### config.mk
export PLATFORM = asap7
export DESIGN_NAME = feed_msg_tx
export DESIGN_NICKNAME = d
export VERILOG_FILES = /design/src/rtl/feed_msg_tx.sv
export SDC_FILE = /design/constraint.sdc
export NUM_CORES = 1
export LEC_CHECK = 0
export ABC_AREA = 1
export BUFFER_PORTS_ARGS = -buffer_cell BUFx4_ASAP7_75t_R
export CAP_MARGIN = 10
export CORE_ASPECT_RATIO = 2
export CORE_MARGIN = 1.5
export CORE_UTILIZATION = 40
export CORNER = TC
export DETAILED_ROUTE_END_ITERATION = 8
export GPL_TIMING_DRIVEN = 0
export SLEW_MARGIN = 20
export SYNTH_ARGS = -nofsm -noshare
export SYNTH_HDL_FRONTEND = slang
export SYNTH_SLANG_ARGS = --single-unit
export TNS_END_PERCENT = 30
### constraint.sdc
# times in ps, capacitances in fF
create_clock -name clk -period 520 [get_ports clk]
set_input_delay 78 -clock clk [delete_from_list [all_inputs] [get_ports clk]]
set_output_delay 78 -clock clk [all_outputs]
set_load 1 [all_outputs]
### src/rtl/feed_msg_tx.sv
// Market-data record transmitter. A small FIFO buffers parsed tick records, and each record
// is sent as a two-beat Avalon-ST packet: a header stamped with a sequence number, then a body.
module feed_msg_tx #(
  parameter int          FIFO_DEPTH = 4,
  parameter logic [15:0] SEQ_INIT   = 16'h0000
) (
  input  logic                          clk,
  input  logic                          reset_n,
  input  logic                          in_valid,
  output logic                          in_ready,
  input  logic [7:0]                    in_type,
  input  logic [15:0]                   in_symbol,
  input  logic [31:0]                   in_price,
  input  logic [31:0]                   in_volume,
  output logic                          dec_valid,
  input  logic                          dec_ready,
  output logic [63:0]                   dec_data,
  output logic                          dec_sop,
  output logic                          dec_eop,
  output logic [15:0]                   seq_num,
  output logic [$clog2(FIFO_DEPTH):0]   fifo_level
);

  localparam int AW = $clog2(FIFO_DEPTH);

  typedef struct packed {
    logic [7:0]  typ;
    logic [15:0] symbol;
    logic [31:0] price;
    logic [31:0] volume;
  } rec_t;

  typedef enum logic [1:0] {IDLE, HDR, BODY} state_t;

  rec_t        mem [FIFO_DEPTH];
  logic [AW:0] wr_ptr;
  logic [AW:0] rd_ptr;
  logic        full;
  logic        empty;
  logic        push;
  logic        pop;
  rec_t        head_rec;
  rec_t        in_rec;
  logic [63:0] body_hold;
  state_t      state;

  function automatic logic [63:0] hdr_beat(input rec_t r, input logic [15:0] seq);
    hdr_beat = {24'h00_0000, r.symbol, seq, r.typ};
  endfunction

  function automatic logic [63:0] body_beat(input rec_t r);
    body_beat = {r.price, r.volume};
  endfunction

  // Pointers carry one extra wrap bit so full and empty are distinguishable.
  assign full     = ((wr_ptr ^ rd_ptr) == {1'b1, {AW{1'b0}}});
  assign empty    = (wr_ptr == rd_ptr);
  assign in_ready = !full;
  assign push     = in_valid && in_ready;
  assign pop      = !empty && ((state == IDLE) || ((state == BODY) && dec_ready));
  assign head_rec = mem[rd_ptr[AW-1:0]];
  assign in_rec   = '{typ: in_type, symbol: in_symbol, price: in_price, volume: in_volume};

  always_ff @(posedge clk) begin
    if (push) begin
      mem[wr_ptr[AW-1:0]] <= in_rec;
    end
  end

  always_ff @(posedge clk) begin
    if (pop) begin
      body_hold <= body_beat(head_rec);
    end
  end

  always_ff @(posedge clk or negedge reset_n) begin
    if (!reset_n) begin
      wr_ptr     <= '0;
      rd_ptr     <= '0;
      fifo_level <= '0;
    end else begin
      if (push) begin
        wr_ptr <= wr_ptr + (AW+1)'(1);
      end
      if (pop) begin
        rd_ptr <= rd_ptr + (AW+1)'(1);
      end
      case ({push, pop})
        2'b10:   fifo_level <= fifo_level + (AW+1)'(1);
        2'b01:   fifo_level <= fifo_level - (AW+1)'(1);
        default: fifo_level <= fifo_level;
      endcase
    end
  end

  // The sequence number advances on header acceptance, so the next header loaded
  // from BODY already carries the incremented value.
  always_ff @(posedge clk or negedge reset_n) begin
    if (!reset_n) begin
      state     <= IDLE;
      dec_valid <= 1'b0;
      dec_data  <= '0;
      dec_sop   <= 1'b0;
      dec_eop   <= 1'b0;
      seq_num   <= SEQ_INIT;
    end else begin
      case (state)
        IDLE: begin
          if (!empty) begin
            dec_data  <= hdr_beat(head_rec, seq_num);
            dec_sop   <= 1'b1;
            dec_eop   <= 1'b0;
            dec_valid <= 1'b1;
            state     <= HDR;
          end
        end
        HDR: begin
          if (dec_ready) begin
            seq_num  <= seq_num + 16'd1;
            dec_data <= body_hold;
            dec_sop  <= 1'b0;
            dec_eop  <= 1'b1;
            state    <= BODY;
          end
        end
        BODY: begin
          if (dec_ready) begin
            if (!empty) begin
              dec_data <= hdr_beat(head_rec, seq_num);
              dec_sop  <= 1'b1;
              dec_eop  <= 1'b0;
              state    <= HDR;
            end else begin
              dec_valid <= 1'b0;
              dec_sop   <= 1'b0;
              dec_eop   <= 1'b0;
              state     <= IDLE;
            end
          end
        end
        default: begin
          dec_valid <= 1'b0;
          state     <= IDLE;
        end
      endcase
    end
  end

endmodule
==> impl_metrics.ini, run 1 <==
[timing]
finalCritPeriodShare_pct = 87.28
relSlewSlack_pct = 53.31
worst_clock_skew_ps = 13.22
worst_slew_pin_slew_ps = 149.4
fmax_mhz = 2203
rsz0062_at_grt = false
period_needed_ps = 453.9
hold_viol_final = 0
tns_ps = 0
setup_viol = 0
fin_ws_ps = 66.13
drv_slew = 0

[grt]
grt_pass1_vias = 20510
grtUsageTotal_pct = 9.404
grt_max_degree = 41
grt_pass1_wl_um = 12200
overflow = 0

[finish]
diodes = 0
fin_nets = 2777
final_common_cell = DFFHQNx1
fill_cells = 4242
drive_gt1_share_pct = 20.95
syn2layout_area_growth_pct = 12.75
mostFrequentLayoutCells = DFFHQNx1 (416), OAI21x1 (383), NAND2x1 (367), AO21x1 (304), BUFx4 (178)
utilization_pct = 45.48
layout.cells.non_filler = 3004

[worst_setup_path]
cp.required_ps = 601
critPathCaptureType = flop
crit_chain = XOR2x2 > NOR2x2 > AOI21x1 > BUFx2 > BUFx2 > BUFx2 > NAND2x1 > FAx1 > INVx1 > OAI21x1 > NAND2x1 > XOR2x2
r2r_end = fifo_level[2]
cpMostUsedCell = BUFx2
r2r_start = wr_ptr[0]
worstSetupStartpoint = wr_ptr[0]
cp_slowest_cell = DFFASRHQNx1
ff2ff_path_depth = 12
path_class = reg2reg
cp-start-kind = flop
slowest_delay_ps = 80
r2r_setup_slack_ps = 66
endpoint = fifo_level[2]
crit_fanout = 10
arrival_ps = 535

[clocking]
path_clk_slew_ps = 20
cts-root-buf = BUFx8
clock_latency_ps = 100
post_cts_resized = 0
numCtsBuffers = 25
holdBufCountCts = 3
cts_tree = done
postCtsSetupRepairBufs = 0
clkSinkCount = 510
clockBufferDepth = 3
htree_levels = 1

[detailed_routing]
ant_nets = 0
drc = 0
firstDrtPassIters = 4
vias = 21420
dr_wl_m3_um = 4554
via_per_inst = 7.129
routed_wl_um = 8231
drtIter0Drc = 282
wl_per_cell_um = 2.740
drt-m2-wl_um = 2913
wl_m4_um = 513

[power_and_ir_drop]
clkPwrFrac_pct = 12.0
switching_share_pct = 39.26
switching_power_mw = 2.622
p_comb_share_pct = 47.5
p_int_mw = 4.057
power.share.sequential_pct = 40.4
cellPowerDensity_nw_per_um2 = 17600
p_leak_nw = 309.9
peakVddDrop_v = 0.005111

[floorplanning]
die_h_um = 44.02
die_w_um = 23.51
row_count = 151
design.portCount = 179
initial_utilization_pct = 40.33
dieArea_um2 = 1035
core_area_um2 = 834.4

[run_status]
status = finished, final reports clean

[placement]
dp_cells = 2956
gp_congestion = 0.5792
portBuffers = 178
pre_cts_ws_ps = 57.87
dp_hpwl_um = 6510

[logic_synthesis]
synth-seq-cells = 510
netlist_area_um2 = 336.6
yosysUniqueCellTypes = 34
syn_avg_cell_area_um2 = 0.1413
yosysWarnings = 1
ys_seq_area_share_pct = 46.63
async_reset_ff_share_pct = 18.43
ys.flop_type = DFFHQNx1
netlist_instances = 2381

[run]
cap_violations = 0

[worst_hold_path]
min_path_type = in2reg
## logic make-up after synthesis
logic type,share of synthesized area (%)
AOI/OAI and AO/OA,27.56
xor gates and xnor gates,1.243
adders and majority gates,0.09964
buffers and inverters,7.014
DFF,46.63
other,0.01300
and+or+nand+nor,17.44
## routing by layer
layer | track usage, % | vias to the layer above | part of all wire [%]
M3 | 21.96 | 820 | 55
M5 | 2.048 | 0 | 3.0
M6 | 0 | 0 | 0
M7 | 0 | - | 0
M4 | 1.712 | 140 | 6.2
M2 | 19.35 | 12170 | 35
M1 | - | 8286 | -
## critical path, delay by kind of cell (launching register included)
| kind | cells | cell delay [ps] |
|---|---|---|
| compound gates | 2 | 26 |
| xor+xnor | 2 | 82 |
| fa+ha+maj | 1 | 33 |
| buf+inv | 4 | 155 |
| flops | 1 | 80 |
| simple gates | 3 | 47 |
## worst min path at each step
stage,cells past startpoint,end,start,slack [ps]
2_1_floorplan,1,mem[0][64],mem[0][64],49
6_report,3,mem[3][75],in_symbol[11],9
3_3_place_gp,1,mem[0][71],mem[0][71],50
4_1_cts,3,mem[3][75],in_symbol[11],0.6
5_1_grt,3,mem[3][17],in_volume[17],3
3_5_place_dp,1,mem[0][71],mem[0][71],51
## synthesized netlist by cell type (3+ instances only)
library cell / instances / area share [%]
AND2x2: 27 / 0.70
AND3x1: 3 / 0.078
AO21x1: 304 / 7.9
AO22x1: 24 / 0.94
AOI21x1: 69 / 2.4
BUFx12f: 6 / 0.47
BUFx2: 95 / 2.1
BUFx3: 33 / 0.86
BUFx4f: 15 / 0.52
BUFx6f: 22 / 0.95
DFFASRHQNx1: 94 / 11
DFFHQNx1: 416 / 36
INVx1: 163 / 2.1
NAND2x1: 367 / 9.5
NAND2x2: 42 / 1.8
NAND3x1: 3 / 0.14
NOR2x1: 161 / 4.2
NOR2x2: 5 / 0.22
OA21x2: 65 / 2.0
OAI21x1: 383 / 13
OAI22x1: 24 / 1.0
OR3x1: 25 / 0.65
XNOR2x2: 5 / 0.24
XOR2x2: 20 / 0.95
## cell type report
class                      instances  area (um2)  area share (%)
tie                               94       4.112           1.084
clock buffer                      33       9.404           2.478
timing repair buffer             183       19.14           5.045
tap                              302       8.806           2.321
sequential                       510       156.9           41.36
buffer                           171       16.34           4.307
inverter                         165       7.261           1.913
clock inverter                    12       1.487          0.3919
multi-input combinational       1534       156.0           41.10
## through the flow
stage | cell area, um2 | hold slack (ps) | total power [mW]
after floorplan | 340.6 | 49.07 | 5.240
after global placement | 367.6 | 50.16 | 5.895
after detailed placement | 368.3 | 50.72 | 5.950
after CTS | 379.5 | 0.6460 | 6.722
after global routing | 379.5 | 2.657 | 6.918
final | 379.5 | 9.275 | 6.679
## sequential cells by signal, summed over array words and instances (netlist names), 2 cells and up
register and cells:
mem 352, body_hold 64, state 2, wr_ptr 3
seq_num 16, fifo_level 3, dec_data 64, rd_ptr 3
## power groups by stage
| stage | Clock [mW] | Sequential (mW) | Combinational, mW |
|---|---|---|---|
| after floorplan | 0 | 2.68 | 2.56 |
| after global placement | 0 | 2.74 | 3.16 |
| after detailed placement | 0 | 2.75 | 3.20 |
| after CTS | 0.813 | 2.71 | 3.20 |
| after global routing | 0.843 | 2.74 | 3.34 |
| final | 0.805 | 2.70 | 3.17 |
Power figures use the tool's default switching activity.
==> inputs of run 2 (changes only) <==
Settings changed: CORE_ASPECT_RATIO 2 to 1.4.
==> impl_metrics.ini, run 2 (same netlist as run 1, synthesis figures left out) <==
[run_status]
status = finished, final reports clean

[finish]
fill_cells = 4210
largest_reg_flops = 352
mostFrequentLayoutCells = DFFHQNx1 (416), OAI21x1 (383), NAND2x1 (367), AO21x1 (304), BUFx4 (178)
fin_nets = 2789
final_area_um2 = 379.9
final_common_cell = DFFHQNx1
diodes = 0
drive_gt1_share_pct = 21.38
syn2layout_area_growth_pct = 12.87

[timing]
fmax_mhz = 2164
finalCritPeriodShare_pct = 88.85
setup_viol = 0
rsz0062_at_grt = false
hold_slack_ps = 7.409
hold_viol_final = 0
worst_slew_pin_slew_ps = 146.2
worst_clock_skew_ps = 12.16
period_needed_ps = 462.0
tns_ps = 0
relSlewSlack_pct = 54.31
drv_slew = 0

[detailed_routing]
dr_wl_m3_um = 4203
wl_m4_um = 496
drt-m2-wl_um = 3128
wl_per_cell_um = 2.730
drc = 0
drtIter0Drc = 336
ant_nets = 0
via_per_inst = 7.273
routed_wl_um = 8106
vias = 21600
firstDrtPassIters = 4

[worst_setup_path]
path_class = reg2reg
crit_chain = XOR2x2 > NOR2x2 > AOI21x1 > BUFx2 > BUFx2 > BUFx2 > NAND2x1 > FAx1 > INVx1 > OAI21x1 > NAND2x1 > XOR2x2
slowest_delay_ps = 80
arrival_ps = 546
cp.required_ps = 604
cp_num_buf_inv = 4
crit_fanout = 10
cpMostUsedCell = BUFx2
cp_slowest_cell = DFFASRHQNx1
critPathCaptureType = flop
path_delay_family = buffers and inverters
cp-start-kind = flop

[floorplanning]
dieArea_um2 = 1027
die_w_um = 27.51
row_count = 126
initial_utilization_pct = 40.44
core_area_um2 = 832.2
design.portCount = 179
die_h_um = 37.32

[clocking]
cts-root-buf = BUFx8
post_cts_resized = 0
numCtsBuffers = 27
cts_tree = done
htree_levels = 1
clkSinkCount = 510
postCtsSetupRepairBufs = 0
clockBufferDepth = 3
clock_latency_ps = 103
holdBufCountCts = 8
path_clk_slew_ps = 19

[grt]
grt_pass1_vias = 20490
grtUsageTotal_pct = 9.328
overflow = 0
grt_pass1_wl_um = 12040
grt_max_degree = 44

[placement]
portBuffers = 178
dp_hpwl_um = 6205
placed_cell_area_um2 = 367.0
gp_congestion = 0.5645

[power_and_ir_drop]
cellPowerDensity_nw_per_um2 = 17710
p_leak_nw = 312.8
peakVddDrop_v = 0.004408

[worst_hold_path]
min_path_type = in2reg

[run]
cap_violations = 0
run 2: cell count changes in the layout (fill, tap and decap cells not counted), moves of 2 or more:
cell / before / now
BUFx8: 5 / 3
CKINVDCx6p67: 2 / 0
BUFx24: 3 / 5
BUFx2: 99 / 109
INVx6: 0 / 2
run 2: worst paths after layout:
| check | from | endpoint | slack [ps] | cells past startpoint |
|---|---|---|---|---|
| worst min register to register | body_hold[46] | dec_data[46] | 48 | 1 |
| min in group asynchronous | reset_n | dec_data[26] | 19 | 3 |
| worst min-delay path | in_price[25] | mem[3][57] | 7 | 3 |
| worst max-delay path | wr_ptr[0] | fifo_level[2] | 58 | 12 |
| worst max register to register | wr_ptr[0] | fifo_level[2] | 58 | 12 |
| max in group asynchronous | reset_n | seq_num[10] | 458 | 3 |
run 2: layout make-up:
| cell class | count | area (um2) | area share [%] |
|---|---|---|---|
| sequential | 510 | 156.9 | 41.32 |
| multi-input combinational | 1534 | 156.0 | 41.06 |
| clock inverter | 16 | 1.677 | 0.4414 |
| tap | 252 | 7.348 | 1.935 |
| timing repair buffer | 193 | 19.99 | 5.262 |
| clock buffer | 34 | 10.22 | 2.691 |
| inverter | 165 | 7.261 | 1.911 |
| tie | 94 | 4.112 | 1.082 |
| buffer | 171 | 16.34 | 4.303 |
run 2: tightest hold or removal path, delay by kind of cell:
kind,cells,cell delay (ps)
AO/OA/AOI/OAI,1,8
buffers and inverters,1,26
AND/OR/NAND/NOR,1,13
run 2: stage by stage:
step | setup WS (ps) | util [%] | total power [mW] | cells
6_report | 58.00 | 45.64 | 6.728 | 2969
2_1_floorplan | 131.3 | - | 5.240 | 2474
4_1_cts | 56.05 | 45.60 | 6.763 | 2964
3_5_place_dp | 57.60 | 44.10 | 5.926 | 2906
5_1_grt | 41.63 | 45.64 | 6.963 | 2969
3_3_place_gp | 57.98 | 44.00 | 5.877 | 2904
run 2: power by group:
group / internal, mW / total, mW / leakage (nW) / switching [mW]
combinational: 1.43 / 3.16 / 183 / 1.73
sequential: 2.24 / 2.71 / 112 / 0.468
clock: 0.437 / 0.865 / 18.0 / 0.428
total: 4.10 / 6.73 / 313 / 2.63
run 2: metal layers:
metal | part of all wire [%] | track usage, %
M2 | 39 | 20.42
M3 | 52 | 20.65
M4 | 6.1 | 1.677
M5 | 3.4 | 2.223
M6 | 0 | 0
M7 | 0 | 0
